$ cat src/rtl/run_seq_pkg.sv
// Shared types and default constants for the run sequencer.
package run_seq_pkg;

  localparam int DEF_CNT_W          = 32;
  localparam int DEF_START_LEN      = 1;
  localparam int DEF_HALT_MASK      = 2;
  localparam int DEF_TIMEOUT_CYCLES = 10000;

  typedef enum logic [2:0] {
    ST_IDLE    = 3'd0,
    ST_START   = 3'd1,
    ST_RUN     = 3'd2,
    ST_DONE    = 3'd3,
    ST_TIMEOUT = 3'd4
  } run_state_e;

  // States from which a run_req may launch a new run.
  function automatic logic can_launch(input run_state_e s);
    return (s == ST_IDLE) || (s == ST_DONE) || (s == ST_TIMEOUT);
  endfunction

endpackage

$ cat src/rtl/run_seq_if.sv
// Host/core handshake bundle for the run sequencer.
// master = sequencer side, slave = host/core side.
interface run_seq_if #(
  parameter int CNT_W = run_seq_pkg::DEF_CNT_W
);
  logic             run_req;
  logic             abort;
  logic             start;
  logic             halt;
  logic             busy;
  logic             done;
  logic             timed_out;
  logic [CNT_W-1:0] cycle_count;

  modport master (
    input  run_req, abort, halt,
    output start, busy, done, timed_out, cycle_count
  );

  modport slave (
    output run_req, abort, halt,
    input  start, busy, done, timed_out, cycle_count
  );
endinterface

$ cat src/rtl/run_cycle_counter.sv
// Saturating up-counter with synchronous clear (clear beats enable).
module run_cycle_counter #(
  parameter int W = 32
) (
  input  logic         CLK,
  input  logic         RST_N,
  input  logic         clr,
  input  logic         en,
  output logic [W-1:0] cnt
);

  // count up while enabled, stick at all-ones
  always_ff @(posedge CLK or negedge RST_N) begin
    if (!RST_N)                cnt <= '0;
    else if (clr)              cnt <= '0;
    else if (en && cnt != '1)  cnt <= cnt + W'(1);
  end

endmodule

$ cat src/rtl/run_sequencer.sv
// Run controller: launches the core with a start pulse, masks stale halt,
// then measures RUN cycles until halt or declares a timeout.
module run_sequencer
  import run_seq_pkg::*;
#(
  parameter int CNT_W          = DEF_CNT_W,
  parameter int START_LEN      = DEF_START_LEN,
  parameter int HALT_MASK      = DEF_HALT_MASK,
  parameter int TIMEOUT_CYCLES = DEF_TIMEOUT_CYCLES
) (
  input  logic     CLK,
  input  logic     RST_N,
  run_seq_if.master bus
);

  localparam int               SW         = $clog2(START_LEN + 1);
  localparam logic [SW-1:0]    START_LAST = SW'(START_LEN - 1);
  localparam logic [CNT_W:0]   MASK_EXT   = (CNT_W + 1)'(HALT_MASK);
  localparam logic [CNT_W-1:0] TO_VAL     = CNT_W'(TIMEOUT_CYCLES);
  localparam logic             TO_EN      = (TIMEOUT_CYCLES != 0);

  if (START_LEN < 1) begin : g_bad_start_len
    $error("run_sequencer: START_LEN must be >= 1");
  end
  if (HALT_MASK < 0) begin : g_bad_halt_mask
    $error("run_sequencer: HALT_MASK must be >= 0");
  end
  if (TIMEOUT_CYCLES < 0 ||
      (CNT_W < 31 && TIMEOUT_CYCLES >= (1 << CNT_W))) begin : g_bad_timeout
    $error("run_sequencer: TIMEOUT_CYCLES does not fit in CNT_W bits");
  end

  run_state_e       state;
  logic             start_r, busy_r, done_r, to_r;
  logic [CNT_W-1:0] cnt;
  logic [SW-1:0]    scnt;
  logic             in_mask, timeout_hit, launch, cnt_en, scnt_en;

  // The mask window is measured by cycle_count itself: it starts at 0 on
  // entry to RUN and increments on every masked cycle.
  assign in_mask     = {1'b0, cnt} < MASK_EXT;
  assign timeout_hit = TO_EN && (cnt == TO_VAL);
  assign launch      = !bus.abort && bus.run_req && can_launch(state);

  // Count RUN cycles; halt after the mask or a timeout freezes the value.
  assign cnt_en  = !bus.abort && (state == ST_RUN) &&
                   (in_mask || (!bus.halt && !timeout_hit));
  assign scnt_en = !bus.abort && (state == ST_START);

  run_cycle_counter #(.W(CNT_W)) u_cycle_cnt (
    .CLK   (CLK),
    .RST_N (RST_N),
    .clr   (launch),
    .en    (cnt_en),
    .cnt   (cnt)
  );

  run_cycle_counter #(.W(SW)) u_start_cnt (
    .CLK   (CLK),
    .RST_N (RST_N),
    .clr   (launch),
    .en    (scnt_en),
    .cnt   (scnt)
  );

  // Main FSM; all handshake outputs are registered here.
  always_ff @(posedge CLK or negedge RST_N) begin
    if (!RST_N) begin
      state   <= ST_IDLE;
      start_r <= 1'b0;
      busy_r  <= 1'b0;
      done_r  <= 1'b0;
      to_r    <= 1'b0;
    end else if (bus.abort) begin
      state   <= ST_IDLE;
      start_r <= 1'b0;
      busy_r  <= 1'b0;
      done_r  <= 1'b0;
      to_r    <= 1'b0;
    end else begin
      case (state)
        ST_IDLE, ST_DONE, ST_TIMEOUT: begin
          if (bus.run_req) begin
            state   <= ST_START;
            start_r <= 1'b1;
            busy_r  <= 1'b1;
            done_r  <= 1'b0;
            to_r    <= 1'b0;
          end
        end
        ST_START: begin
          if (scnt == START_LAST) begin
            state   <= ST_RUN;
            start_r <= 1'b0;
          end
        end
        ST_RUN: begin
          // halt beats the timeout when both land on the same cycle
          if (!in_mask && bus.halt) begin
            state  <= ST_DONE;
            busy_r <= 1'b0;
            done_r <= 1'b1;
          end else if (!in_mask && timeout_hit) begin
            state  <= ST_TIMEOUT;
            busy_r <= 1'b0;
            to_r   <= 1'b1;
          end
        end
        default: begin
          state   <= ST_IDLE;
          start_r <= 1'b0;
          busy_r  <= 1'b0;
        end
      endcase
    end
  end

  assign bus.start       = start_r;
  assign bus.busy        = busy_r;
  assign bus.done        = done_r;
  assign bus.timed_out   = to_r;
  assign bus.cycle_count = cnt;

endmodule
$ cat src/flat_wrapper.sv
// flat-port wrapper written by rule: the top's interface ports become plain ports
module run_sequencer_flat import run_seq_pkg::*;
#(
  parameter int CNT_W          = DEF_CNT_W,
  parameter int START_LEN      = DEF_START_LEN,
  parameter int HALT_MASK      = DEF_HALT_MASK,
  parameter int TIMEOUT_CYCLES = DEF_TIMEOUT_CYCLES
)
  (CLK, RST_N, bus_run_req, bus_abort, bus_halt, bus_start, bus_busy, bus_done, bus_timed_out, bus_cycle_count);
  run_seq_if #(.CNT_W(CNT_W)) bus_i ();
  input  logic CLK;
  input  logic RST_N;
  input wire logic [$bits(bus_i.run_req)-1:0] bus_run_req;
  input wire logic [$bits(bus_i.abort)-1:0] bus_abort;
  input wire logic [$bits(bus_i.halt)-1:0] bus_halt;
  output wire logic [$bits(bus_i.start)-1:0] bus_start;
  output wire logic [$bits(bus_i.busy)-1:0] bus_busy;
  output wire logic [$bits(bus_i.done)-1:0] bus_done;
  output wire logic [$bits(bus_i.timed_out)-1:0] bus_timed_out;
  output wire logic [$bits(bus_i.cycle_count)-1:0] bus_cycle_count;
  assign bus_i.run_req = bus_run_req;
  assign bus_i.abort = bus_abort;
  assign bus_i.halt = bus_halt;
  assign bus_start = bus_i.start;
  assign bus_busy = bus_i.busy;
  assign bus_done = bus_i.done;
  assign bus_timed_out = bus_i.timed_out;
  assign bus_cycle_count = bus_i.cycle_count;
  run_sequencer #(.CNT_W(CNT_W), .START_LEN(START_LEN), .HALT_MASK(HALT_MASK), .TIMEOUT_CYCLES(TIMEOUT_CYCLES)) u_core (.CLK(CLK), .RST_N(RST_N), .bus(bus_i));
endmodule
$ cat config.mk
export PLATFORM = ihp-sg13g2
export DESIGN_NAME = run_sequencer_flat
export DESIGN_NICKNAME = d
export VERILOG_FILES = /design/src/rtl/run_seq_pkg.sv /design/src/rtl/run_seq_if.sv /design/src/rtl/run_cycle_counter.sv /design/src/rtl/run_sequencer.sv /design/src/flat_wrapper.sv
export SDC_FILE = /design/constraint.sdc
export NUM_CORES = 1
export LEC_CHECK = 0
export ABC_AREA = 1
export BUFFER_PORTS_ARGS = -buffer_cell sg13g2_buf_2
export CAP_MARGIN = 20
export CORE_MARGIN = 25
export CORE_UTILIZATION = 40
export CTS_CLUSTER_SIZE = 6
export DETAILED_ROUTE_END_ITERATION = 10
export PLACE_DENSITY_LB_ADDON = 0.25
export SLEW_MARGIN = 40
export SYNTH_ARGS = -nofsm -noshare
export SYNTH_HDL_FRONTEND = slang
export SYNTH_SLANG_ARGS = --single-unit
$ cat constraint.sdc
create_clock -name CLK -period 7.85 [get_ports CLK]
set_input_delay 0.785 -clock CLK [delete_from_list [all_inputs] [get_ports CLK]]
set_output_delay 0.785 -clock CLK [all_outputs]
set_load 0.1 [all_outputs]
$ cat ihp-sg13g2_excerpts/config.mk
# Excerpt of ihp-sg13g2/config.mk
# A value set with ?= is a default, which the design's own settings replace.
export DONT_USE_CELLS += \
sg13g2_lgcp_1 \
sg13g2_sighold \
sg13g2_slgcp_1 \
sg13g2_dfrbp_2
export IO_PLACER_V ?= Metal2
export IO_PLACER_H ?= Metal3
export MIN_ROUTING_LAYER    ?= Metal2
export MAX_ROUTING_LAYER    ?= Metal5
$ cat ihp-sg13g2_excerpts/tech.lef
# Excerpt of ihp-sg13g2/lef/sg13g2_tech.lef
LAYER Metal2
  TYPE ROUTING ;
  DIRECTION VERTICAL ;
  PITCH 0.48 ;
  WIDTH 0.20 ;
END Metal2
LAYER Metal3
  TYPE ROUTING ;
  DIRECTION HORIZONTAL ;
  PITCH 0.42 ;
  WIDTH 0.20 ;
END Metal3
LAYER Metal4
  TYPE ROUTING ;
  DIRECTION VERTICAL ;
  PITCH 0.48 ;
  WIDTH 0.20 ;
END Metal4
LAYER Metal5
  TYPE ROUTING ;
  DIRECTION HORIZONTAL ;
  PITCH 0.42 ;
  WIDTH 0.20 ;
END Metal5
# Excerpt of ihp-sg13g2/lef/sg13g2_stdcell.lef
SITE CoreSite
  CLASS CORE ;
  SIZE 0.48 BY 3.78 ;
END CoreSite
$ cat ihp-sg13g2_excerpts/setRC.tcl
# Excerpt of ihp-sg13g2/setRC.tcl
# Resistance in kohm and capacitance in pF, per um of wire. Final timing uses extracted values instead.
set_layer_rc -layer Metal2 -resistance 2.53519E-03 -capacitance 1.69121E-04
set_layer_rc -layer Metal3 -resistance 1.54329E-03 -capacitance 1.82832E-04
set_layer_rc -layer Metal4 -resistance 6.31424E-04 -capacitance 1.66454E-04
set_layer_rc -layer Metal5 -resistance 6.84051E-04 -capacitance 8.57431E-05
set_wire_rc -signal -resistance 2.07259E-03 -capacitance 1.73072E-04
set_wire_rc -clock -resistance 2.48603E-03 -capacitance 1.44812E-04
$ cat ihp-sg13g2_excerpts/cells.lib
/* Parts of the Liberty data used for synthesis and timing (excerpt, values as in the source). It
   holds, for a selection of cell families, the type with the most total area after synthesis of run
   1. It also covers part of the worst setup path after layout of run 1. Delay tables are given for
   some arcs of that path. The other tables are samples, cut to their first index points. Other
   cells, attributes and tables are omitted. */
/* ihp-sg13g2/lib/sg13g2_stdcell_typ_1p20V_25C.lib */
library (sg13g2_stdcell_typ_1p20V_25C) {
  delay_model : table_lookup;
  capacitive_load_unit (1,pf);
  leakage_power_unit : "1pW";
  time_unit : "1ns";
  voltage_unit : "1V";
  input_threshold_pct_fall : 50;
  input_threshold_pct_rise : 50;
  nom_temperature : 25;
  nom_voltage : 1.2;
  output_threshold_pct_fall : 50;
  output_threshold_pct_rise : 50;
  slew_lower_threshold_pct_fall : 20;
  slew_lower_threshold_pct_rise : 20;
  slew_upper_threshold_pct_fall : 80;
  slew_upper_threshold_pct_rise : 80;
  operating_conditions (sg13g2_stdcell_typ_1p20V_25C) {
    process : 1;
    temperature : 25;
    voltage : 1.2;
  }
  power_lut_template (POWER_7x7ds1) {
    variable_1 : input_transition_time;
    variable_2 : total_output_net_capacitance;
  }
  lu_table_template (TIMING_DELAY_7x7ds1) {
    variable_1 : input_net_transition;
    variable_2 : total_output_net_capacitance;
  }
  power_lut_template (passive_POWER_7x1ds1) {
    variable_1 : input_transition_time;
  }
  cell (sg13g2_buf_1) {
    area : 7.2576;
    pin (X) {
      direction : "output";
      function : "A";
      timing () {
        related_pin : "A";
        timing_sense : positive_unate;
        timing_type : combinational;
        cell_rise (TIMING_DELAY_7x7ds1) {
          index_1 ("0.0186, 0.0966, 0.174, 0.3294, 0.6408, 1.263, 2.5074");
          index_2 ("0.001, 0.0234, 0.039, 0.0648, 0.108, 0.18, 0.3");
          values ( \
            "0.0497009, 0.115315, 0.158891, 0.230819, 0.350969, 0.551218, 0.884669", \
            "0.0829743, 0.149228, 0.192875, 0.26469, 0.385024, 0.585176, 0.91895", \
            "0.103788, 0.170779, 0.214343, 0.286279, 0.406452, 0.606907, 0.940268", \
            "0.132908, 0.202704, 0.246186, 0.317797, 0.437829, 0.63809, 0.971759", \
            "0.172056, 0.249008, 0.292117, 0.363637, 0.483223, 0.683356, 1.01661", \
            "0.224761, 0.315172, 0.358203, 0.429152, 0.5489, 0.747993, 1.08054", \
            "0.295565, 0.406667, 0.45348, 0.525325, 0.64542, 0.845755, 1.1786" \
          );
        }
      }
    }
    pin (A) {
      direction : "input";
      capacitance : 0.00226339;
    }
  }
  cell (sg13g2_dfrbpq_1) {
    area : 48.9888;
    cell_leakage_power : 510.516;
    pin (Q) {
      direction : "output";
      function : "IQ";
    }
    pin (CLK) {
      direction : "input";
      capacitance : 0.00276968;
      internal_power () {
        rise_power (passive_POWER_7x1ds1) {
          index_1 ("0.0186, 0.0966");
          values ( \
            "0.0110468, 0.0106605" \
          );
        }
      }
    }
    pin (D) {
      direction : "input";
      capacitance : 0.00141962;
    }
    pin (RESET_B) {
      direction : "input";
      capacitance : 0.00508666;
    }
    ff (IQ,IQN) {
      clear : "RESET_B'";
      clocked_on : "CLK";
      next_state : "D";
    }
  }
  cell (sg13g2_inv_1) {
    area : 5.4432;
    cell_leakage_power : 63.0032;
    pin (Y) {
      direction : "output";
      function : "!(A)";
    }
    pin (A) {
      direction : "input";
      capacitance : 0.00286745;
    }
  }
  cell (sg13g2_nand2_1) {
    area : 7.2576;
    cell_leakage_power : 81.2456;
    pin (Y) {
      direction : "output";
      function : "!(A*B)";
      internal_power () {
        related_pin : "B";
        rise_power (POWER_7x7ds1) {
          index_1 ("0.0186, 0.0966");
          index_2 ("0.001, 0.0234");
          values ( \
            "0.00191815, 0.00206323", \
            "0.00176814, 0.00192937" \
          );
        }
      }
    }
    pin (A) {
      direction : "input";
      capacitance : 0.00288593;
    }
    pin (B) {
      direction : "input";
      capacitance : 0.00297812;
    }
  }
  cell (sg13g2_nor3_2) {
    area : 16.3296;
    pin (Y) {
      direction : "output";
      function : "!(A+B+C)";
      timing () {
        related_pin : "C";
        timing_sense : negative_unate;
        timing_type : combinational;
        cell_rise (TIMING_DELAY_7x7ds1) {
          index_1 ("0.0186, 0.0966, 0.174, 0.3294, 0.6408, 1.263, 2.5074");
          index_2 ("0.001, 0.0468, 0.078, 0.1296, 0.216, 0.36, 0.6");
          values ( \
            "0.0462979, 0.253526, 0.390759, 0.617562, 0.997037, 1.62928, 2.68308", \
            "0.0695274, 0.282839, 0.420789, 0.648393, 1.02916, 1.66096, 2.71514", \
            "0.0837911, 0.313448, 0.451341, 0.678827, 1.05892, 1.69223, 2.74592", \
            "0.103388, 0.372808, 0.514885, 0.74282, 1.1224, 1.75539, 2.80949", \
            "0.131708, 0.469908, 0.631673, 0.872589, 1.25616, 1.88833, 2.94145", \
            "0.171893, 0.606864, 0.806901, 1.08925, 1.50625, 2.1514, 3.20189", \
            "0.229713, 0.794729, 1.05377, 1.40776, 1.91268, 2.63493, 3.73142" \
          );
        }
      }
    }
    pin (A) {
      direction : "input";
      capacitance : 0.00575969;
    }
    pin (B) {
      direction : "input";
      capacitance : 0.0057518;
    }
    pin (C) {
      direction : "input";
      capacitance : 0.00557185;
    }
  }
}
# Yosys cells after proc, flatten, opt, wreduce, memory -nomap -nowiden
# Index checks and enable logic that the tools add are counted.
totals:
  out_inout_bits: 36
  mem_bits_ro: 0
  ram_bits: 0
  mem_count: 0
  input_bits: 5
  reg_bits: 40
  elab_cells: 78
  latch_bits: 0
op_classes:
  n_bitwise: 1
  div: 0
  shift: 0
  n_reduce_logical: 27
  eq_ne: 14
  mux: 26
  addsub: 2
  mul: 0
  magnitude_cmp: 1
op_table:
  columns: ["op", "count"]
  rows:
  - ["$mux W32", 2]
  - ["$add A32 B1 Y32 const B", 1]
  - ["$eq A32 B14 Y1 const B", 1]
  - ["$lt A32 B2 Y1 const B", 1]
  - ["$ne A32 B32 Y1 const B", 1]
  - ["$mux W3", 5]
  - ["$ne A3 B3 Y1 const B", 5]
  - ["$mux W1", 14]
  - ["$reduce_and A3 Y1", 4]
  - ["$logic_and A1 B1 Y1", 10]
  - ["$pmux W3 S3", 1]
  - ["$eq A3 B2 Y1 const B", 2]
  - ["$pmux W1 S3", 2]
  - ["$logic_not A1 Y1", 4]
  - ["$ne A2 B2 Y1 const B", 2]
  - ["$ne A4 B4 Y1 const B", 1]
  - ["$pmux W1 S2", 2]
  - ["$reduce_and A4 Y1", 1]
  - ["$reduce_bool A2 Y1", 2]
  - ["$eq A3 B1 Y1 const B", 1]
  - ["$eq A3 B3 Y1 const B", 1]
  - ["$logic_not A3 Y1", 1]
  - ["$logic_or A1 B1 Y1", 3]
  - ["$reduce_bool A3 Y1", 1]
  - ["other kinds (3)", 3]

# Logic depth before layout (Yosys ltp)
# Gate-level depths: netlist of run 1.
logic_depth:
  depth_word: 8
  ltp_mapped: 18

# By module
# A second synthesis of run 1 with hierarchy kept.
hier_totals:
  hier_cells: 373
  hier_area_um2: 4728.3
modules_own_cells:
  columns: ["mod", "cells_each", "area_each_um2", "instances", "seq_area_each_um2"]
  rows:
  - ["run_cycle_counter at u_core.u_cycle_cnt", 259, 3389.3, 1, 1567.6]
  - ["run_sequencer", 110, 1259.2, 1, 342.9]
  - ["run_cycle_counter at u_core.u_start_cnt", 4, 79.8, 1, 49.0]

# Least setup slack after synthesis of run 1
# No wires, ideal clock.
synth_timing:
  path_type: "register to register"
  startpoint: "reg u_core.u_cycle_cnt.cnt[0]"
  endpoint: "reg u_core.u_cycle_cnt.cnt[9]"
  path_slack_ns: 4.588
  t_arrival_ns: 3.141
  stages_incl_launch_ff: 19
  period_less_slack_ns: 3.262
  setup_ns: 0.121
  cell_sequence: "dfrbpq_1 -> nand2_2 -> nor3_2 -> nand4_1 -> nor3_2 -> nand4_1 -> nor3_2 -> nand4_1 -> nor3_2 -> nand3_1 -> nor3_2 -> nand3_1 -> nor3_2 -> nand3_1 -> nand2_2 -> buf_8 -> buf_8 -> nand3_1 -> nand2_1"
synth_between:
  elab_chain_len: 7
  word_cells_on_any_way: 12
synth_rtl:
  columns: ["element", "line", "text"]
  rows:
  - ["start: declaration", "run_cycle_counter.sv:9", "output logic [W-1:0] cnt"]
  - ["start signal: assignment", "run_cycle_counter.sv:16", "else if (en && cnt != '1) cnt <= cnt + W'(1);"]
  - ["branches (longest 7 deep; another with $lt A32 B2 Y1)", null, null]
# Several ways; the timed one is not identified. The select of a mux whose other input is x is not followed.
# A chain may end at the register's enable or synchronous reset.

# Worst setup path after layout of run 1
layout_timing:
  startpoint: "reg u_core.u_cycle_cnt.cnt[1]"
  endpoint: "reg u_core.u_cycle_cnt.cnt[2]"
# The elaborated chain is that of the path after synthesis.

# Cells and area after synthesis of run 1, for the excerpt's cell types
synth_cell_usage:
  columns: ["cell", "count", "area_um2"]
  rows:
  - ["dfrbpq_1", 40, 1959.6]
  - ["nand2_1", 72, 522.5]
  - ["inv_1", 36, 196.0]
  - ["nor3_2", 6, 98.0]
  - ["buf_1", 4, 29.0]
  - ["types not in the excerpt (15)", 139, 1384.4]
  - ["all cells", 297, 4189.4]

# Slew, load and delay along the final worst setup path of run 1
# Extracted parasitics: loads include the wires, and delays are computed at the effective capacitance, not at the whole load.
layout_path_start:
  path_type: "register to register"
  launch_clock_arrival_ns: 0.2284
layout_arcs:
  columns: ["cell", "arc", "edge_in_out", "input_wire_delay_ns", "input_transition_ns", "fanout", "load_cap_pF", "arc_delay_ns"]
  rows:
  - ["dfrbpq_1", "CLK to Q", "rise to rise", 0.0000, 0.0420, 5, 0.0268, 0.2421]
  - ["nand2_2", "A to Y", "rise to fall", 0.0004, 0.1143, 4, 0.0205, 0.1052]
  - ["nor3_2", "C to Y", "fall to rise", 0.0003, 0.0847, 3, 0.0145, 0.1284]
  - ["nand4_1", "A to Y", "rise to fall", 0.0001, 0.1285, 4, 0.0208, 0.2611]
  - ["nor3_2", "C to Y", "fall to rise", 0.0003, 0.2607, 4, 0.0200, 0.1988]
  - ["nand4_1", "A to Y", "rise to fall", 0.0002, 0.1829, 3, 0.0140, 0.2212]
  - ["nor3_2", "C to Y", "fall to rise", 0.0001, 0.1991, 5, 0.0243, 0.2070]
  - ["nand4_1", "A to Y", "rise to fall", 0.0004, 0.1994, 4, 0.0220, 0.2995]
  - ["nor3_2", "C to Y", "fall to rise", 0.0001, 0.2845, 4, 0.0201, 0.2052]
  - ["nand3_1", "A to Y", "rise to fall", 0.0002, 0.1872, 5, 0.0223, 0.2490]
  - ["nor3_2", "C to Y", "fall to rise", 0.0004, 0.2253, 4, 0.0174, 0.1772]
  - ["nand3_1", "A to Y", "rise to fall", 0.0001, 0.1631, 5, 0.0252, 0.2582]
  - ["nor3_2", "C to Y", "fall to rise", 0.0002, 0.2332, 4, 0.0178, 0.1809]
  - ["nand3_1", "A to Y", "rise to fall", 0.0002, 0.1664, 7, 0.0321, 0.3020]
  - ["nand2_2", "A to Y", "fall to rise", 0.0002, 0.2869, 4, 0.0132, 0.0944]
  - ["buf_1", "A to X", "rise to rise", 0.0000, 0.0786, 8, 0.0347, 0.1726]
  - ["buf_1", "A to X", "rise to rise", 0.0002, 0.1468, 7, 0.0303, 0.1824]
  - ["buf_1", "A to X", "rise to rise", 0.0004, 0.1298, 8, 0.0350, 0.1905]
  - ["nand3_1", "A to Y", "rise to fall", 0.0009, 0.1486, 1, 0.0046, 0.1065]
  - ["nand2_1", "A to Y", "fall to rise", 0.0000, 0.0818, 1, 0.0031, 0.0473]
layout_path_end:
  t_arrival_ns: 4.0630
  required_time_ns: 7.9626
  path_slack_ns: 3.8996

==> results_dict.tcl, run 1 <==
set metrics [dict create \
    clkPwrFrac 0.178 \
    drc_errors 0 \
    rsz0062_at_grt "no" \
    drtAntennaViolNets 0 \
    use_metal4 0 \
    cts_root_buf "buf_4" \
    status "complete, no violations" \
    syn_area_sq_mm 0.004189 \
    synthCells 297 \
    worst_setup_path_start_kind "flip-flop" \
    irDropWorstVdd_v 0.001546 \
    gr-usage-metal2 0.1146 \
    wl_per_cell_um 23.53 \
    yosysMostFrequentCell "nand2_1" \
    clk_pin_slew_ns 0.04 \
    crit_type "flip-flop to flip-flop" \
    path_cells "nand2_2, nor3_2, nand4_1, nor3_2, nand4_1, nor3_2, nand4_1, nor3_2, nand3_1, nor3_2, nand3_1, nor3_2, nand3_1, nand2_2, buf_1, buf_1, buf_1, nand3_1, nand2_1" \
    crit_top_cell "nor3_2" \
    fin_util 0.4693 \
    die_h_um 152.3 \
    drv_fanout 0 \
    syn-num-nets 302 \
    dr_total_vias 2121 \
    p_int_uw 364.1 \
    cp_max_fo 8 \
    area_delta_synth_final_pct 12.04 \
    clockBufferDepth 2 \
    critPathArrivalTime_ns 4.06 \
    use_metal3 0.08714 \
    yosysTopAreaCell "dfrbpq_1" \
    p_leak_uw 0.3522 \
    hpwlAfterDp_mm 6.554 \
    cts.hold.buffers_added 0 \
    final_layout_size_suffix_gt1_frac 0.1606 \
    yosysWarnings 1 \
    finalWirelength_mm 8.353 \
    die_w_um 152.3 \
    synth_top_area_frac 0.4677 \
    io-pin-count 41 \
    cp.required_ns 7.96 \
    cts_buffers 9 \
    period_share 0.5032 \
    cp_top_family "simple AND/OR/NAND/NOR gates" \
    p_comb_frac 0.210 \
    final_max_slew_viol_count 0 \
    num_rows 26 \
    tap-cell-count 0 \
    antenna_found_initial 0 \
    nNetsFinal 362 \
    clock_latency_ns 0.23 \
    yosys-top-cells-count "nand2_1, dfrbpq_1, nand3_1" \
    worst_slew_pin_slew_ns 0.2869 \
    path_buf_inv 3 \
    setup_tns_ns 0 \
    grt_pass1_wl_mm 13.27 \
    ys_types 20 \
    p_switching_uw 133.4 \
    finalSetupViolCount 0 \
    htreeDepth 3 \
    ys_top_cells_by_area "dfrbpq_1, nand2_1, nand3_1, inv_1, nor2_1" \
    n_antenna_cell 0 \
    pwr-share-seq 0.612 \
    end_kind "flip-flop" \
    period_needed_ns 3.950 \
    grt_pass1_vias 2139 \
    cpMaxStageDelayCell "nand4_1" \
    synth-seq-cells 40 \
    cpPeakStageDelay_ns 0.30 \
    tritoncts "done" \
    design.die.area_sq_mm 0.02321 \
    skew_ns 0.007890 \
    firstDrtPassIters 4 \
    cts_resized 0 \
    place.gp.congestion 0.4838 \
    relSlewSlack 0.8856 \
    hold_class "flip-flop to flip-flop" \
    cts_setup_buffers 0 \
    maxCapViolations 0 \
    avgSynthCellArea_sq_um 14.11 \
    clkSinkCount 40 \
    clock.fmax_mhz 253.1 \
    hold_viol_final 0 \
    grt.busiest_layer "Metal2" \
    switching_share 0.2679 \
    viasPerCell 5.975 \
    grt_overflow 0 \
    gr-usage-all-layers 0.04976 \
    grt_max_degree 9 \
    power.density_mw_per_mm2 106.1 \
    start_util 0.4189 \
    seq_area_frac_synth 0.4677 \
    core-area_sq_mm 0.01000 \
    drtIter0Drc 121 \
    numPortBuffers 40 \
    ys.flop_type "dfrbpq_1" \
]
final timing paths:
check                      slack (ns)                                  start                                endpoint  cells past startpoint
hold reg to reg                  0.29            u_core.bus.done$_DFFE_PN0P_             u_core.bus.done$_DFFE_PN0P_                      2
min in group asynchronous        0.77                                  RST_N  u_core.u_cycle_cnt.cnt[26]$_DFFE_PN0P_                      1
hold / removal                   0.29            u_core.bus.done$_DFFE_PN0P_             u_core.bus.done$_DFFE_PN0P_                      2
setup reg to reg                 3.90  u_core.u_cycle_cnt.cnt[1]$_DFFE_PN0P_   u_core.u_cycle_cnt.cnt[2]$_DFFE_PN0P_                     19
max in group asynchronous        6.60                                  RST_N   u_core.u_cycle_cnt.cnt[5]$_DFFE_PN0P_                      3
setup / recovery                 3.90  u_core.u_cycle_cnt.cnt[1]$_DFFE_PN0P_   u_core.u_cycle_cnt.cnt[2]$_DFFE_PN0P_                     19
flip-flops by register name, summed over array words and instances (netlist names):
| register | count |
|---|---|
| u_core.u_cycle_cnt.cnt | 32 |
| u_core.state | 3 |
| u_core.bus.busy | 1 |
| u_core.bus.done | 1 |
| u_core.bus.start | 1 |
| u_core.bus.timed_out | 1 |
| u_core.u_start_cnt.cnt | 1 |
cell usage in the layout, fill, tap and decap left out, types with 3 or more instances in the layout:
cell,Yosys,routed
nand2_1,72,72
buf_2,3,40
dfrbpq_1,40,40
nand3_1,38,38
inv_1,36,36
nor2_1,23,23
buf_1,4,19
nand4_1,12,12
a21oi_1,12,12
nor4_1,9,9
buf_4,0,9
o21ai_1,8,8
nor3_2,6,6
xor2_1,6,6
nor2b_1,6,6
xnor2_1,6,6
nor3_1,4,4
a21o_1,4,4
nand2b_1,3,3
tightest hold or removal path: stages, from the launching register on:
cell and delay [ns]:
dfrbpq_1 0.18, a21oi_1 0.04, a21oi_1 0.03
final cells by class:
| type | instances | area [sq um] |
|---|---|---|
| Sequential cell | 40 | 1960 |
| Multi-Input combinational cell | 211 | 1907 |
| Inverter | 36 | 196.0 |
| Fill cell | 603 | 5307 |
| Timing Repair Buffer | 59 | 500.8 |
| Clock buffer | 9 | 130.6 |
power by group through the flow:
stage	clock, uW	sequential (uW)	combinational (uW)
after floorplan	0	337	52.8
after global placement	0	308	104
after detailed placement	0	308	105
after CTS	91.9	305	105
after global routing	99.2	306	115
final	88.7	304	105
cells by family (layout without fill, tap and decap cells):
family / Yosys count / in the layout / synth area share
AND/OR/NAND/NOR: 175 / 175 / 0.3582
buffers and inverters: 46 / 104 / 0.07709
flip-flops: 40 / 40 / 0.4677
AO/OA/AOI/OAI: 24 / 24 / 0.05544
XOR/XNOR: 12 / 12 / 0.04158
per-stage QoR:
stage | instances | setup WS, ns | total power [uW] | cell area [sq um] | hold WS (ns)
floorplan | 297 | 4.589 | 389.9 | 4189 | 0.2754
global placement | 346 | 4.217 | 412.1 | 4563 | 0.2741
detailed placement | 346 | 3.985 | 413.2 | 4563 | 0.2791
CTS | 355 | 3.961 | 501.9 | 4694 | 0.2918
global route | 355 | 3.453 | 520.2 | 4694 | 0.3048
finish | 355 | 3.900 | 497.8 | 4694 | 0.2861
layer usage:
| layer | up-vias | routed length (um) |
|---|---|---|
| Metal1 | 1124 | - |
| Metal2 | 973 | 4179 |
| Metal3 | 24 | 4048 |
| Metal4 | 0 | 124 |
| Metal5 | - | 0 |
Note: power is estimated with default switching activity, not from simulation.
==> inputs of run 2 (changes only) <==
--- a/config.mk
+++ b/config.mk
@@ -5,7 +5,7 @@
 export SDC_FILE = /design/constraint.sdc
 export NUM_CORES = 1
 export LEC_CHECK = 0
-export ABC_AREA = 1
+export ABC_AREA = 0
 export BUFFER_PORTS_ARGS = -buffer_cell sg13g2_buf_2
 export CAP_MARGIN = 20
 export CORE_MARGIN = 25
==> constraint.sdc (replaced) <==
create_clock -name CLK -period 3.68 [get_ports CLK]
set_input_delay 0.368 -clock CLK [delete_from_list [all_inputs] [get_ports CLK]]
set_output_delay 0.368 -clock CLK [all_outputs]
set_load 0.1 [all_outputs]
==> run 2 against run 1 <==
Critical path depth fell by 11. Power up 140%. Largest power group unchanged. Count of clock-buffer cells in the layout is the same. Via count rose by 28%. Sequential cell count stayed put.
==> results_dict.tcl, run 2 <==
set metrics [dict create \
    die_h_um 164 \
    power.density_mw_per_mm2 213.3 \
    skew_ns 0.007927 \
    cts_resized 0 \
    drtAntennaViolNets 0 \
    clk_pin_slew_ns 0.04 \
    area_delta_synth_final_pct 7.749 \
    wl_per_cell_um 28.38 \
    gr-usage-all-layers 0.05777 \
    wl_metal3_mm 5.277 \
    n_antenna_cell 0 \
    period_needed_ns 2.196 \
    seq_area_frac_synth 0.3770 \
    crit_type "flip-flop to flip-flop" \
    nNetsFinal 396 \
    metal4_length_um 480 \
    yosysMostFrequentCell "dfrbpq_1" \
    final_layout_size_suffix_gt1_frac 0.1671 \
    yosysTopAreaCell "dfrbpq_1" \
    hold_viol_final 0 \
    tritoncts "done" \
    hpwlAfterDp_mm 8.478 \
    ys_top_cells_by_area "dfrbpq_1, mux2_1, nor4_1, and4_1, nand4_1" \
    worst_r2r_path_depth 8 \
    finalSetupViolCount 0 \
    critPathArrivalTime_ns 2.31 \
    worst_setup_path_start_kind "flip-flop" \
    grt_overflow 0 \
    grt_pass1_vias 2766 \
    syn-num-nets 333 \
    clock_latency_ns 0.23 \
    drtIter0Drc 207 \
    ys_types 33 \
    finalWirelength_mm 11.04 \
    ys.flop_type "dfrbpq_1" \
    antenna_found_initial 0 \
    grt_pass1_wl_mm 17.68 \
    viasPerCell 6.979 \
    synth-seq-cells 40 \
    final_max_slew_viol_count 0 \
    htreeDepth 3 \
    maxCapViolations 0 \
    yosys-top-cells-count "dfrbpq_1, nor2_1, inv_1, nor4_1, nor2b_1" \
    syn_area_sq_mm 0.005198 \
    wl_metal2_mm 5.282 \
    path_buf_inv 2 \
    cp.required_ns 3.80 \
    hold_class "flip-flop to flip-flop" \
    start_util 0.4186 \
    period_share 0.5967 \
    worst_slew_pin_slew_ns 0.3266 \
    drv_fanout 0 \
    firstDrtPassIters 4 \
    clockBufferDepth 2 \
    reg_top3 "u_core.u_cycle_cnt.cnt: 32 flops, u_core.state: 3 flops" \
    largest_reg_flops 32 \
    grt_max_degree 9 \
    final_cell_mix "buf_2, dfrbpq_1, buf_1" \
    irDropWorstVdd_v 0.002160 \
    io-pin-count 41 \
    yosysWarnings 1 \
    relSlewSlack 0.8697 \
    cts_setup_buffers 0 \
    r2r-start "u_core.u_cycle_cnt.cnt[4]$_DFFE_PN0P_" \
    report.power.total_uw 1194 \
    synth_top_area_frac 0.3770 \
    status "complete, no violations" \
    synthCells 328 \
    numPortBuffers 40 \
    cp_top_family "simple AND/OR/NAND/NOR gates" \
    cpPeakStageDelay_ns 0.34 \
    num_rows 29 \
    cts.hold.buffers_added 0 \
    core-area_sq_mm 0.01242 \
    cpMaxStageDelayCell "nand4_1" \
    avgSynthCellArea_sq_um 15.85 \
    drc_errors 0 \
    holdWs_ns 0.2941 \
    top_register "u_core.u_cycle_cnt.cnt" \
    path_cells "nand4_1, or2_1, nor4_2, nand4_1, buf_1, buf_1, a221oi_1, or3_1" \
    cts_buffers 9 \
    dr_total_vias 2715 \
    setup_tns_ns 0 \
    endpoint "u_core.u_cycle_cnt.cnt[23]$_DFFE_PN0P_" \
    critical_path_depth 8 \
    design.die.area_sq_mm 0.02690 \
    end_kind "flip-flop" \
    cp_max_fo 8 \
    tap-cell-count 0 \
    rsz0062_at_grt "no" \
    p_leak_uw 0.4471 \
    clock.fmax_mhz 455.4 \
    timing.rr.end "u_core.u_cycle_cnt.cnt[23]$_DFFE_PN0P_" \
    clkSinkCount 40 \
    die_w_um 164 \
    r2r_setup_slack_ns 1.48 \
    cts_root_buf "buf_4" \
    place.gp.congestion 0.4981 \
    crit_start "u_core.u_cycle_cnt.cnt[4]$_DFFE_PN0P_" \
]
run 2: changes by cell type in the layout (fill, tap and decap cells not counted), moves of 13 or more:
cell / delta
nor2b_1: +16
nand3_1: -24
and4_1: +15
nand2_1: -62
a221oi_1: +14
buf_1: +16
nor4_1: +14
mux2_1: +16
or3_1: +16
inv_1: -13
run 2: how the worst min path moves through the flow:
stage                                             startpoint                                 end  slack (ns)  cells after the start
after global routing        u_core.bus.timed_out$_DFFE_PN0P_    u_core.bus.timed_out$_DFFE_PN0P_        0.31                      2
after CTS                        u_core.bus.done$_DFFE_PN0P_         u_core.bus.done$_DFFE_PN0P_        0.29                      2
final                       u_core.bus.timed_out$_DFFE_PN0P_    u_core.bus.timed_out$_DFFE_PN0P_        0.29                      2
after floorplan           u_core.u_start_cnt.cnt$_DFFE_PN0P_  u_core.u_start_cnt.cnt$_DFFE_PN0P_        0.29                      2
after detailed placement         u_core.bus.done$_DFFE_PN0P_         u_core.bus.done$_DFFE_PN0P_        0.28                      2
after global placement           u_core.bus.done$_DFFE_PN0P_         u_core.bus.done$_DFFE_PN0P_        0.28                      2
run 2: cell type report:
class,count,area (sq um)
multi-input cells,242,2769
fillers,765,6817
inverters,23,125.2
repair buffers,75,616.9
flip-flops and latches,40,1960
clock buffers,9,130.6
run 2: per-stage QoR:
stage	worst slack [ns]	instances	cell area (sq um)	utilization
5_1_grt	1.378	389	5601	0.4511
6_report	1.484	389	5601	0.4511
4_1_cts	1.541	389	5601	0.4511
3_3_place_gp	1.633	380	5470	0.4405
2_1_floorplan	1.784	328	5198	-
3_5_place_dp	1.562	380	5470	0.4405
run 2: kinds of logic after synthesis:
| logic type | Yosys count | share of synthesized area |
|---|---|---|
| flip-flops | 40 | 0.3770 |
| buffers and inverters | 46 | 0.09040 |
| AND/OR/NAND/NOR | 189 | 0.3920 |
| AO/OA/AOI/OAI | 36 | 0.08201 |
| multiplexers | 16 | 0.05585 |
| XOR/XNOR | 1 | 0.002792 |
run 2: layer usage:
metal	GRT usage	up-vias	share of wire
Metal3	0.09747	78	0.48
Metal5	0	-	0
Metal1	-	1374	-
Metal2	0.1348	1263	0.48
Metal4	0.003067	0	0.043
run 2: report_power, final:
part	internal, uW	switching [uW]	total, uW
sequential	640	28.7	669
clock	89.6	99.0	189
combinational	93.2	243	336
run 2: worst min-delay path, cell delays in order (launching register included):
cell,delay (ns)
dfrbpq_1,0.18
inv_1,0.03
a21oi_1,0.05
==> inputs of run 3 (changes only) <==
==> constraint.sdc (replaced) <==
create_clock -name CLK -period 2.3 [get_ports CLK]
set_input_delay 0.23 -clock CLK [delete_from_list [all_inputs] [get_ports CLK]]
set_output_delay 0.23 -clock CLK [all_outputs]
set_load 0.1 [all_outputs]
==> run 3 against run 2 <==
Sequential cell count unchanged. Sequential share of layout area shrank 0.30 points. First-iteration DRC count up 4.3%. Power grew 60%. Clock skew decreased by 0.0037 ns. Largest cell class unchanged. Critical path type unchanged. Count of clock-buffer cells in the layout unchanged. Sequential power increased by 60%. Die area is the same. Clock power up 56%. Highest routed layer unchanged. Via count rose by 3.7%.
==> results_dict.tcl, run 3 (synthesis results as in run 2) <==
set metrics [dict create \
    final_layout_size_suffix_gt1_frac 0.1781 \
    cts_resized 0 \
    layout_commonest_cell "buf_2" \
    design.die.area_sq_mm 0.02690 \
    crit_start "u_core.u_cycle_cnt.cnt[20]$_DFFE_PN0P_" \
    clock.fmax_mhz 497.9 \
    start_util 0.4186 \
    worst_r2r_path_depth 7 \
    design_area_sq_mm 0.005650 \
    n_antenna_cell 0 \
    grt_overflow 0 \
    gr-usage-all-layers 0.06071 \
    cts_setup_buffers 0 \
    wl_per_cell_um 29.98 \
    postPlaceCellArea_sq_mm 0.005519 \
    multi_input_area_sq_mm 0.002769 \
    dp.cells 384 \
    pwr-share-seq 0.563 \
    die_h_um 164 \
    endpoint "u_core.u_cycle_cnt.cnt[22]$_DFFE_PN0P_" \
    io-pin-count 41 \
    num_rows 29 \
    clkPwrFrac 0.154 \
    finalWirelength_mm 11.78 \
    setup_tns_ns 0 \
    grt_pass1_wl_mm 18.42 \
    critPathArrivalTime_ns 2.13 \
    finalSetupViolCount 0 \
    irDropWorstVdd_v 0.005152 \
    htreeDepth 3 \
    crit_type "flip-flop to flip-flop" \
    drtIter0Drc 216 \
    drv_fanout 0 \
    power.density_mw_per_mm2 337.4 \
    worst_slew_pin_slew_ns 0.4142 \
    tritoncts "done" \
    worst_setup_path_start_kind "flip-flop" \
    top_register "u_core.u_cycle_cnt.cnt" \
    fillers 804 \
    clk_pin_slew_ns 0.04 \
    grt_pass1_vias 2775 \
    p_switching_uw 587.1 \
    final_cell_mix "buf_2, dfrbpq_1, buf_1" \
    antenna_found_initial 0 \
    period_needed_ns 2.008 \
    status "complete, no violations" \
    end_kind "flip-flop" \
    timing.rr.end "u_core.u_cycle_cnt.cnt[22]$_DFFE_PN0P_" \
    seqCellArea_sq_mm 0.001960 \
    drc_errors 0 \
    p_leak_uw 0.4367 \
    p_int_uw 1319 \
    tap-cell-count 0 \
    p_comb_frac 0.283 \
    instances_no_fill 393 \
    firstDrtPassIters 5 \
    switching_share 0.3080 \
    drtAntennaViolNets 0 \
    area_delta_synth_final_pct 8.691 \
    hpwlAfterDp_mm 9.079 \
    cts_root_buf "buf_4" \
    place.gp.congestion 0.5002 \
    die_w_um 164 \
    clockBufferDepth 2 \
    cts_buffers 9 \
    r2r-start "u_core.u_cycle_cnt.cnt[20]$_DFFE_PN0P_" \
    r2r_setup_slack_ns 0.29 \
    viasPerCell 7.163 \
    maxCapViolations 0 \
    hold_class "input pin to async pin" \
    clock_latency_ns 0.23 \
    rsz0062_at_grt "no" \
    final_max_slew_viol_count 0 \
    clkSinkCount 40 \
    numPortBuffers 40 \
    skew_ns 0.004246 \
    relSlewSlack 0.8348 \
    period_share 0.8732 \
    hold_viol_final 0 \
    cts.hold.buffers_added 0 \
    reg_top3 "u_core.u_cycle_cnt.cnt: 32 flops, u_core.state: 3 flops" \
    grt_max_degree 9 \
    core-area_sq_mm 0.01242 \
    cp_max_fo 8 \
    nNetsFinal 400 \
    largest_reg_flops 32 \
    dr_total_vias 2815 \
    cp.required_ns 2.42 \
]
## run 3: cell type report
class                           instances  share of cell area
Multi-Input combinational cell        242              0.4900
Clock buffer                            9             0.02312
Sequential cell                        40              0.3468
Inverter                               23             0.02216
Timing Repair Buffer                   79              0.1179
## run 3: per-stage QoR
step / power, uW / util / worst slack (ns) / hold slack (ns)
2_1_floorplan: 1518 / - / 0.4043 / 0.2886
3_3_place_gp: 1614 / 0.4445 / 0.4585 / 0.2764
3_5_place_dp: 1624 / 0.4445 / 0.3633 / 0.2781
4_1_cts: 1922 / 0.4550 / 0.3444 / 0.2406
5_1_grt: 2001 / 0.4550 / 0.1589 / 0.2413
6_report: 1906 / 0.4550 / 0.2916 / 0.2507
## run 3: worst min path at each step
stage | end | start
after CTS | u_core.state[0]$_DFFE_PN0P_ | bus_abort
after detailed placement | u_core.bus.done$_DFFE_PN0P_ | u_core.bus.done$_DFFE_PN0P_
after global placement | u_core.bus.done$_DFFE_PN0P_ | u_core.bus.done$_DFFE_PN0P_
final | u_core.u_cycle_cnt.cnt[29]$_DFFE_PN0P_ | RST_N
after global routing | u_core.u_cycle_cnt.cnt[18]$_DFFE_PN0P_ | RST_N
after floorplan | u_core.u_start_cnt.cnt$_DFFE_PN0P_ | u_core.u_start_cnt.cnt$_DFFE_PN0P_
## run 3: power groups by stage
stage	Clock (uW)	Sequential [uW]	Combinational, uW
finish	294	1070	540
global route	329	1080	593
CTS	307	1070	542
detailed placement	0	1080	541
global placement	0	1080	530
floorplan	0	1190	326
## run 3: worst max-delay path: stages (launching register included)
cell	delay (ns)
dfrbpq_1	0.28
nand4_1	0.31
or3_1	0.21
nor4_2	0.15
nand4_1	0.42
buf_1	0.23
a221oi_1	0.19
or3_1	0.11
## run 3: per-layer routing
layer / wire length [um] / vias up / track usage
Metal5: 0 / - / 0
Metal4: 730 / 0 / 0.001363
Metal3: 5419 / 107 / 0.09458
Metal2: 5634 / 1328 / 0.1537
Metal1: - / 1380 / -
